==> src/rtl/usr_frame_rx.sv <==
// -----------------------------------------------------------------------------
// usr_frame_rx
//   Deframes the serial output of the universal shift register into parallel
//   words. The frame is a start bit (1), then DATA_W data bits LSB first, then
//   an even parity bit, then a stop bit (0). The line idles at 0. One bit is
//   consumed on each cycle where bit_en is high. Every other cycle is ignored.
//
//   Each received word is held in a single-entry valid/ready output buffer.
//   Error status is reported in three ways:
//     - parity_err travels with the word.
//     - frame_err is a one-cycle pulse when the stop bit is bad.
//     - overrun is a one-cycle pulse when a good frame is dropped because
//       the buffer is still full.
//
// Ports
//   clk        : rising-edge clock
//   rst        : asynchronous active-high reset
//   bit_en     : sample strobe, one serial bit per high cycle
//   si         : serial line (upstream SO)
//   data_out   : received word, meaningful while data_valid is high
//   parity_err : parity status of data_out, meaningful while data_valid is high
//   data_valid : output buffer holds an unconsumed word
//   data_ready : consumer accepts the word when data_valid & data_ready
//   frame_err  : one-cycle pulse on a bad stop bit
//   overrun    : one-cycle pulse when a good frame is dropped (buffer full)
//   busy       : registered decode of (state != IDLE)
// -----------------------------------------------------------------------------
module usr_frame_rx #(
  parameter int DATA_W = 4
) (
  input  logic              clk,
  input  logic              rst,
  input  logic              bit_en,
  input  logic              si,
  output logic [DATA_W-1:0] data_out,
  output logic              parity_err,
  output logic              data_valid,
  input  logic              data_ready,
  output logic              frame_err,
  output logic              overrun,
  output logic              busy
);

  localparam int CNT_W = (DATA_W > 1) ? $clog2(DATA_W) : 1;

  typedef enum logic [1:0] {
    IDLE,
    DATA,
    PARITY,
    STOP
  } state_t;

  state_t              state_q, state_d;
  logic [CNT_W-1:0]    cnt_q;
  logic [DATA_W-1:0]   shreg_q;
  logic [DATA_W-1:0]   shreg_shifted;
  logic                perr_q;
  logic                buf_free;
  logic                load;
  logic                frame_err_d;
  logic                overrun_d;

  // The buffer can take a new word if it is empty, or if its current word
  // is being accepted on this same edge.
  assign buf_free = !data_valid || data_ready;

  // Right shift with si entering at the MSB. After DATA_W shifts, the first
  // data bit sits at bit 0. This form is written so that it stays legal
  // when DATA_W is 1.
  assign shreg_shifted = (shreg_q >> 1) | (DATA_W'(si) << (DATA_W - 1));

  // ---------------------------------------------------------------------------
  // Next-state and event decode
  // ---------------------------------------------------------------------------
  always_comb begin
    // NOTE: every signal gets a default before any branch, so no path
    // leaves one unassigned and no latch is inferred.
    state_d     = state_q;
    load        = 1'b0;
    frame_err_d = 1'b0;
    overrun_d   = 1'b0;

    if (bit_en) begin
      case (state_q)
        IDLE: begin
          if (si) state_d = DATA;
        end
        DATA: begin
          if (cnt_q == CNT_W'(DATA_W - 1)) state_d = PARITY;
        end
        PARITY: begin
          state_d = STOP;
        end
        STOP: begin
          // The stop bit always ends the frame. A 1 here is a framing error
          // and is never taken as the start of the next frame.
          state_d = IDLE;
          if (si)            frame_err_d = 1'b1;
          else if (buf_free) load        = 1'b1;
          else               overrun_d   = 1'b1;
        end
        default: state_d = IDLE;
      endcase
    end
  end

  // ---------------------------------------------------------------------------
  // State register and busy decode
  // ---------------------------------------------------------------------------
  always_ff @(posedge clk or posedge rst) begin
    // NOTE: sequential state uses non-blocking assignments, so every register
    // samples the values from before the edge and ordering between blocks
    // cannot matter.
    if (rst) begin
      state_q <= IDLE;
      busy    <= 1'b0;
    end else begin
      state_q <= state_d;
      busy    <= (state_d != IDLE);
    end
  end

  // ---------------------------------------------------------------------------
  // Bit counter, shift register and parity capture
  // ---------------------------------------------------------------------------
  always_ff @(posedge clk or posedge rst) begin
    if (rst) begin
      cnt_q   <= '0;
      shreg_q <= '0;
      perr_q  <= 1'b0;
    end else if (bit_en) begin
      case (state_q)
        IDLE: begin
          if (si) cnt_q <= '0;
        end
        DATA: begin
          shreg_q <= shreg_shifted;
          cnt_q   <= cnt_q + CNT_W'(1);
        end
        PARITY: begin
          // An odd number of ones across data and parity means an error.
          perr_q <= (^shreg_q) ^ si;
        end
        default: ;
      endcase
    end
  end

  // ---------------------------------------------------------------------------
  // Output buffer and error pulses
  // ---------------------------------------------------------------------------
  always_ff @(posedge clk or posedge rst) begin
    if (rst) begin
      data_out   <= '0;
      parity_err <= 1'b0;
      data_valid <= 1'b0;
      frame_err  <= 1'b0;
      overrun    <= 1'b0;
    end else begin
      frame_err <= frame_err_d;
      overrun   <= overrun_d;
      if (load) begin
        // A load on the same edge as an accept replaces the word.
        // In that case data_valid stays high.
        data_out   <= shreg_q;
        parity_err <= perr_q;
        data_valid <= 1'b1;
      end else if (data_valid && data_ready) begin
        data_valid <= 1'b0;
      end
    end
  end

endmodule

==> config.mk <==
export PLATFORM = asap7
export DESIGN_NAME = usr_frame_rx
export DESIGN_NICKNAME = d
export VERILOG_FILES = /design/src/rtl/usr_frame_rx.sv
export SDC_FILE = /design/constraint.sdc
export NUM_CORES = 1
export LEC_CHECK = 0
export BUFFER_PORTS_ARGS = -buffer_cell BUFx2_ASAP7_75t_R
export CAP_MARGIN = 30
export CELL_PAD_IN_SITES_DETAIL_PLACEMENT = 0
export CELL_PAD_IN_SITES_GLOBAL_PLACEMENT = 1
export CORE_UTILIZATION = 35
export CORNER = TC
export DETAILED_ROUTE_END_ITERATION = 8
export PLACE_DENSITY = 0.72
export SETUP_SLACK_MARGIN = 50.0
export SYNTH_ARGS = -nofsm -noshare
export SYNTH_HDL_FRONTEND = slang
export SYNTH_SLANG_ARGS = --single-unit
==> constraint.sdc <==
# times in ps, capacitances in fF
create_clock -name clk -period 625 [get_ports clk]
set_input_delay 156.25 -clock clk [delete_from_list [all_inputs] [get_ports clk]]
set_output_delay 156.25 -clock clk [all_outputs]
set_load 5 [all_outputs]
==> metrics.txt, run 1 <==
crit-path max FO 3; Post-Syn Area 13.28 sq um; Root Buffer BUFx2; Final ANT Viol Nets 0; vias in the first global route 748; post-synthesis cell count 89; adder-cell area share of the yosys netlist 0%; Finished Layout Cells 165; Via Count 789; unrepaired setup endpoints after global routing no; #FFs+latches synth 18; Clock Sinks 18; Setup Total Neg Slack 0 ps; cts hold-fix bufs 0; sequential-to-total area share from yosys stat 51.37%; syn_area_per_cell 0.1492 sq um; initial drt markers 6; final WL 192 um; simple-gate area share of the yosys netlist 19.10%; Core Rows 22; I/O pin cnt 14; status finished, final reports clean; fin crit share 50.55%; Crit Path Class flip-flop to output pin; largest family of logic cells by synthesized area simple AND/OR/NAND/NOR gates; first-pass GRT wire length 325 um; Cells after DPL 161; most frequent cells in the layout DFFASRHQNx1 (18), TIEHIx1 (18), INVx1 (16), BUFx2 (16); fill count 209; hpwl dp 151.6 um; Final WS setup 309.1 ps; number of diodes 0; cell leakage power 10.57 nW; post-CTS sizing 0; Final Hold Fails 0; fmax 3165 MHz; Nets 127; worst slack at placement 300.7 ps; All-Layer GR Usage 3.840%; CP Data Required Time 469 ps; Distinct cells, synth 23; GPL Wtd Cong 0.4597; startpoint types flip-flop; total grt overflow 0; warnings from Yosys 1; worst vdd ir 2178 uV; Core Region 36.25 sq um; Final Util 45.29%; R2R Setup Slk 403 ps; worst clock skew 3.955 ps; die width 8.160 um; Hold WC Path Type flip-flop to flip-flop; Setup violations, final 0; H-tree depth 1; Pwr Density 9927 mW/mm^2; XOR/XNOR share of the synthesized area 4.940%; worst-margin pin slew 155.3 ps; clock latency on the worst-skew pair 46 ps; IO buf count 13; Pre-antenna DRT Iters 2; Die ar. 66.59 sq um; CTS max path bufs 2; Num CTS Buffers 3; die height 8.160 um; Worst Setup End Kind output pin; Wirelength per Cell 1.164 um; Slew Viols, Final 0; Slew headroom 51.46%; CTS tree built; Register Area 6.823 sq um; max_cap viols 0; Setup Fix Bufs, Post-CTS 0; fraction of layout instances using a drive strength above 1 33.88%; Via density 4.782; Final min period 315.9 ps; Initial Utilization 36.64%; CP arrival 160 ps; area of the multi-input gates 5.409 sq um; largest net degree at the start of global routing 19; Clock transition at path regs 32 ps; Synth-to-Final Area Change 23.60%; # DRC 0; post-synthesis compound-gate area fraction 16.68%
==> sequential cells by signal, indices dropped and copies added, names as in the netlist <==
register and cells:
cnt_q 2, frame_err 1, perr_q 1, parity_err 1
data_out 4, busy 1, state_q 2, overrun 1
data_valid 1, shreg_q 4
==> worst paths after layout <==
path | from | endpoint | cells after the start
worst max register to register | state_q[0]$_DFF_PP0_ | data_out[2]$_DFFE_PP0P_ | 3
worst min-delay path | perr_q$_DFFE_PP0P_ | parity_err$_DFFE_PP0P_ | 1
worst max-delay path | data_valid$_DFFE_PP0P_ | data_valid | 2
min in group asynchronous | rst | data_out[3]$_DFFE_PP0P_ | 2
worst min register to register | perr_q$_DFFE_PP0P_ | parity_err$_DFFE_PP0P_ | 1
max in group asynchronous | rst | data_out[2]$_DFFE_PP0P_ | 2
==> per-stage QoR <==
step           instance area (sq um)  power, mW  hold slack, ps
6_report                       16.42     0.1630           57.81
5_1_grt                        16.42     0.1693           60.81
4_1_cts                        16.42     0.1647           58.81
3_5_place_dp                   16.02     0.1444           60.61
3_3_place_gp                   16.02     0.1434           60.13
2_1_floorplan                  14.03     0.1350           58.25
==> kinds of logic (layout without fill, tap and decap cells) <==
family                 Yosys count  count (layout)
other                            1              18
AO/OA/AOI/OAI                   20              20
flip-flops                      18              18
XOR/XNOR                         4               4
AND/OR/NAND/NOR                 27              27
buffers and inverters           19              34
==> layer usage <==
| layer | share of wire (%) | up-vias | wire length (um) | GRT usage (%) |
|---|---|---|---|---|
| M7 | 0 | - | 0 | 0 |
| M6 | 0 | 0 | 0 | 0 |
| M5 | 3.1 | 0 | 6 | 1.884 |
| M4 | 5.2 | 8 | 10 | 1.424 |
| M3 | 48 | 25 | 93 | 6.954 |
| M2 | 42 | 432 | 81 | 8.772 |
| M1 | - | 324 | - | - |
==> critical path, cell delays in order, from the launching register on <==
cell and delay [ps]:
DFFASRHQNx1 72, INVx1 14, BUFx2 28
==> synth_stat cells (all sizes together) <==
master	instances	area [sq um]
AOI21	9	1.050
DFFASRHQN	18	6.823
AND2	9	0.7873
OR5	1	0.1166
OR3	6	0.5249
OAI22	1	0.1458
OAI21	1	0.1166
NOR2	4	0.3499
NAND2	4	0.4666
OA211	1	0.1166
XNOR2	4	0.6561
OR2	1	0.08748
AO21	2	0.1750
OA21	6	0.6124
BUF	2	0.2333
AND3	1	0.08748
TIEHI	1	0.04374
OR4	1	0.1166
INV	17	0.7727
==> report_power, final <==
part | total, mW | leakage (nW) | switching, mW | internal (mW)
Sequential | 0.0689 | 3.29 | 0.0165 | 0.0525
Clock | 0.0209 | 0.443 | 0.0106 | 0.0103
Combinational | 0.0731 | 6.84 | 0.0364 | 0.0367
==> layout make-up <==
class                      instances  share of cell area, %
tie                               18                  4.796
sequential                        18                  41.56
clock buffer                       4                  2.398
multi-input combinational         51                  32.95
timing repair buffer              13                  5.773
inverter                          17                  4.707
tap                               44                  7.815
Power figures use the tool's default switching activity.
==> run 2: changes to the inputs <==
clock period = 329 ps   (was 625 ps; I/O delays follow)
==> metrics.txt, run 2 (synthesized netlist as in run 1, its figures left out) <==
die height 8.160 um (unchanged); initial drt markers 30 (+24); max_cap viols 0 (unchanged); Nets 127 (unchanged); largest net degree at the start of global routing 19 (unchanged); grt M2 use 9.255% (+0.48 points); CP top delay family flip-flops; CP Data Required Time 247 ps (-222 ps); CP Capture Point data_valid; fin crit share 73.24%; fill count 207 (-0.96%); Via Count 793 (+0.51%); Reg-to-Reg Start state_q[0]$_DFF_PP0_; R2R Setup Slk 104 ps (-298 ps); most used routing layer M2; M4 usage 1.362% (-0.062 points); cell leakage power 10.33 nW (-2.3%); Final Hold Fails 0 (unchanged); GPL Wtd Cong 0.4597 (unchanged); Core Rows 22 (unchanged); crit-path max FO 3 (unchanged); Clock Sinks 18 (unchanged); Pre-antenna DRT Iters 2 (unchanged); Synth-to-Final Area Change 22.29%; crit-path cells INVx1 -> BUFx2; Wirelength per Cell 1.152 um (-0.96%); Crit Path Class flip-flop to output pin; post-CTS sizing 0 (unchanged); Setup violations, final 0 (unchanged); Final ANT Viol Nets 0 (unchanged); worst clock skew 3.646 ps (-0.3084 ps); Initial Utilization 36.64% (unchanged); Slew Viols, Final 0 (unchanged); Core Region 36.25 sq um (unchanged); startpoint types flip-flop; Final min period 241.0 ps; worst vdd ir 3717 uV (+71%); Die ar. 66.59 sq um (unchanged); All-Layer GR Usage 3.893% (+0.052 points); hpwl dp 153.6 um (+1.3%); CTS tree built; H-tree depth 1 (unchanged); Hold WC Path Type input port to flip-flop; unrepaired setup endpoints after global routing no; # DRC 0 (unchanged); M3 Track Usage GR 6.859% (-0.096 points); biggest regs data_out (4), shreg_q (4); most frequent cells in the layout DFFASRHQNx1 (18), TIEHIx1 (18), INVx1 (16), BUFx2 (16); Clock transition at path regs 30 ps (-2 ps); worst reg2reg path depth 3 (unchanged); Buf/Inv on CP 2 (unchanged); Pwr Density 18,360 mW/mm^2 (+85%); Post-DP Area 16.02 sq um (unchanged); clock latency on the worst-skew pair 44 ps (-2 ps); Via density 4.835 (+1.1%); total grt overflow 0 (unchanged); fraction of layout instances using a drive strength above 1 33.33% (-0.55 points); CP max-delay cell DFFASRHQNx1; I/O pin cnt 14 (unchanged); Root Buffer BUFx2; number of diodes 0 (unchanged); Worst Setup SP data_valid$_DFFE_PP0P_; first-pass GRT wire length 337 um (+3.7%); CP arrival 159 ps (about the same); Num CTS Buffers 3 (unchanged); fmax 4150 MHz; IO buf count 13 (unchanged); Worst Setup End Kind output pin; die width 8.160 um (unchanged); CP Depth 2 (unchanged); Slew headroom 52.00% (+0.54 points); Setup Fix Bufs, Post-CTS 0 (unchanged); post-route cell area 16.24 sq um (-1.1%); final WL 189 um (-1.6%); worst-margin pin slew 153.6 ps (-1.736 ps); CTS max path bufs 2 (unchanged); worst-case hold slack 54.39 ps (-3.428 ps); cts hold-fix bufs 0 (unchanged); vias in the first global route 760 (+1.6%); status finished, final reports clean; worst r2r dst data_out[1]$_DFFE_PP0P_; Worst path max stage delay 72 ps (about the same); Setup Total Neg Slack 0 ps (unchanged)
[run 2: changes by cell type in the layout (fill, tap and decap cells not counted)]
cell / previous run / this run
BUFx8: 1 / 0
[run 2: report_power, final]
group	switching (mW)	total (mW)	internal (mW)
Sequential	0.0316	0.131	0.0997
Clock	0.0187	0.0283	0.00954
Combinational	0.0689	0.139	0.0697
Total	0.119	0.298	0.179
[run 2: worst register-to-register path, stage delays in order (launching register included)]
cell and delay (ps):
DFFASRHQNx1 96, OR5x1 69, AND2x2 30, AOI21x1 12
[run 2: worst min-delay path by stage]
stage                       startpoint  slack (ps)                     end  cells after the start
finish                      data_ready          54       overrun$_DFF_PP0_                      3
global route                data_ready          52       overrun$_DFF_PP0_                      3
CTS                         data_ready          54       overrun$_DFF_PP0_                      3
detailed placement  perr_q$_DFFE_PP0P_          62  parity_err$_DFFE_PP0P_                      1
global placement    perr_q$_DFFE_PP0P_          60  parity_err$_DFFE_PP0P_                      1
floorplan           perr_q$_DFFE_PP0P_          58  parity_err$_DFFE_PP0P_                      1
[run 2: metal layers]
layer	share of wire (%)	routed length, um
M2	43	81
M6	0	0
M3	48	91
M5	3.2	6
M4	5.3	10
M7	0	0
[run 2: per-stage QoR]
step / cells / util [%] / worst slack (ps) / total power [mW]
floorplan: 106 / - / 112.5 / 0.2564
global placement: 161 / 44.21 / 81.58 / 0.2723
detailed placement: 161 / 44.21 / 77.73 / 0.2742
CTS: 164 / 44.81 / 86.62 / 0.3016
global route: 164 / 44.81 / 81.67 / 0.3106
finish: 164 / 44.81 / 88.04 / 0.2983
[run 2: layout make-up]
| type | instances | area (sq um) | share of cell area [%] |
|---|---|---|---|
| Multi-Input combinational cell | 51 | 5.409 | 33.30 |
| Clock buffer | 3 | 0.2187 | 1.347 |
| Tap cell | 44 | 1.283 | 7.899 |
| Timing Repair Buffer | 13 | 0.9477 | 5.835 |
| Tie cell | 18 | 0.7873 | 4.847 |
| Inverter | 17 | 0.7727 | 4.758 |
| Sequential cell | 18 | 6.823 | 42.01 |
==> run 3: changes to the inputs <==
PLACE_DENSITY = 0.75   (was 0.72)
clock period = 200 ps   (was 329 ps; I/O delays follow)
==> metrics.txt, run 3 (synthesized netlist as in run 1, its figures left out) <==
hpwl dp 169.9 um (+11%); Register Area 6.823 sq um (unchanged); fmax 4656 MHz; crit-path max FO 2 (-1); Via Count 902 (+14%); Final WS setup -14.79 ps (-102.8 ps); Final ANT Viol Nets 0 (unchanged); die height 8.160 um (unchanged); share of total power in the clock network 10.4% (+0.9 points); clock latency on the worst-skew pair 44 ps (about the same); largest net degree at the start of global routing 19 (unchanged); number of diodes 0 (unchanged); Initial Utilization 36.64% (unchanged); unrepaired setup endpoints after global routing yes; worst vdd ir 7665 uV (+110%); H-tree depth 1 (unchanged); Core Rows 22 (unchanged); max_cap viols 0 (unchanged); final WL 219 um (+16%); total grt overflow 0 (unchanged); Die ar. 66.59 sq um (unchanged); Slew headroom 83.28% (+31 points); Final min period 214.8 ps; CTS max path bufs 2 (unchanged); Pre-antenna DRT Iters 2 (unchanged); worst clock skew 3.186 ps (-0.4609 ps); Final Util 53.74% (+8.9 points); most common cell after layout, fill and taps aside BUFx3; initial drt markers 18 (-40%); startpoint types flip-flop; status complete, but fails checks; cell leakage power 15.99 nW (+55%); Wirelength per Cell 1.159 um (+0.55%); failing checks setup timing; CTS tree built; Nets 151 (+19%); post-route cell area 19.48 sq um (+20%); Final Hold Fails 0 (unchanged); Worst Setup End Kind output pin; Pwr Density 31,890 mW/mm^2 (+74%); Clock transition at path regs 31 ps (about the same); Hold WC Path Type input port to flip-flop; P_sw 0.2250 mW (+89%); first-pass GRT wire length 369 um (+9.5%); Root Buffer BUFx2; Via density 4.772 (-1.3%); Gate power share 57.9% (+11 points); Setup violations, final 2 (+2); worst-margin pin slew 53.49 ps (-100.1 ps); Crit Path Class flip-flop to output pin; fraction of layout instances using a drive strength above 1 48.28% (+15 points); CP arrival 165 ps (+6 ps); # DRC 0 (unchanged); GPL Wtd Cong 0.4573 (-0.52%); CP Data Required Time 150 ps (-97 ps); Clock Sinks 18 (unchanged); die width 8.160 um (unchanged); Synth-to-Final Area Change 46.66%; cts hold-fix bufs 0 (unchanged); biggest regs data_out (4), shreg_q (4); fill count 202 (-2.4%); Switching Fraction 36.22% (-3.8 points); most frequent cells in the layout BUFx3 (24), DFFASRHQNx1 (18), TIEHIx1 (18); Num CTS Buffers 3 (unchanged); Slew Viols, Final 0 (unchanged); Int Power 0.3962 mW (+120%); vias in the first global route 902 (+19%); IO buf count 13 (unchanged); Core Region 36.25 sq um (unchanged); All-Layer GR Usage 4.266% (+0.37 points); area of the multi-input gates 5.642 sq um (+4.3%); Post-DP Area 17.31 sq um (+8.0%); I/O pin cnt 14 (unchanged); Flop pwr share 31.7% (-12 points); fin crit share 107.4%
[run 3: metal layers]
metal | track usage [%] | wire [um] | vias up
M7 | 0 | 0 | -
M6 | 0 | 0 | 0
M5 | 1.300 | 4 | 0
M4 | 1.548 | 16 | 5
M3 | 8.777 | 110 | 31
M2 | 9.230 | 89 | 494
M1 | - | - | 372
[run 3: worst max-delay path, stage by stage (launching register included)]
cell and delay, ps:
DFFASRHQNx1 69, BUFx3 26, INVx2 8, BUFx6f 18
[run 3: power by group through the flow]
stage	clock network (mW)	registers (mW)	logic, mW
after floorplan	0	0.207	0.215
after global placement	0	0.201	0.283
after detailed placement	0	0.202	0.286
after CTS	0.0661	0.198	0.341
after global routing	0.0694	0.201	0.372
final	0.0649	0.197	0.360
[run 3: final timing paths]
check | slack [ps] | depth (start not counted) | startpoint | end
min in group asynchronous | 24 | 3 | rst | parity_err$_DFFE_PP0P_
max reg2reg | -0.7 | 5 | state_q[1]$_DFF_PP0_ | state_q[1]$_DFF_PP0_
max | -15 | 3 | data_valid$_DFFE_PP0P_ | data_valid
min | 21 | 3 | data_ready | overrun$_DFF_PP0_
max in group asynchronous | 156 | 3 | rst | shreg_q[2]$_DFFE_PP0P_
min reg2reg | 57 | 1 | perr_q$_DFFE_PP0P_ | parity_err$_DFFE_PP0P_
[run 3: stage by stage]
| stage | worst slack (ps) | std cells | hold slack (ps) | power (mW) | TNS (ps) |
|---|---|---|---|---|---|
| final | -14.79 | 189 | 21.44 | 0.6213 | -15.54 |
| after global routing | -21.40 | 189 | 18.09 | 0.6423 | -82.73 |
| after CTS | -16.92 | 186 | 20.08 | 0.6050 | -19.16 |
| after detailed placement | -10.35 | 175 | 61.63 | 0.4881 | -50.18 |
| after global placement | -4.917 | 175 | 60.26 | 0.4846 | -24.65 |
| after floorplan | -12.16 | 106 | 55.81 | 0.4217 | -44.52 |
[run 3: what timing repair did]
action                     4_1_cts  5_1_grt
gates cloned                     0        0
pin swaps                        5        3
setup buffers                    7        3
gates resized for setup         22        4
setup endpoints to repair       27       27
[run 3: area by class of cell]
type	instances	area share (%)
sequential	18	35.03
multi-input combinational	51	28.97
clock buffer	4	2.021
tie	18	4.042
tap	44	6.587
timing repair buffer	37	19.01
inverter	17	4.341
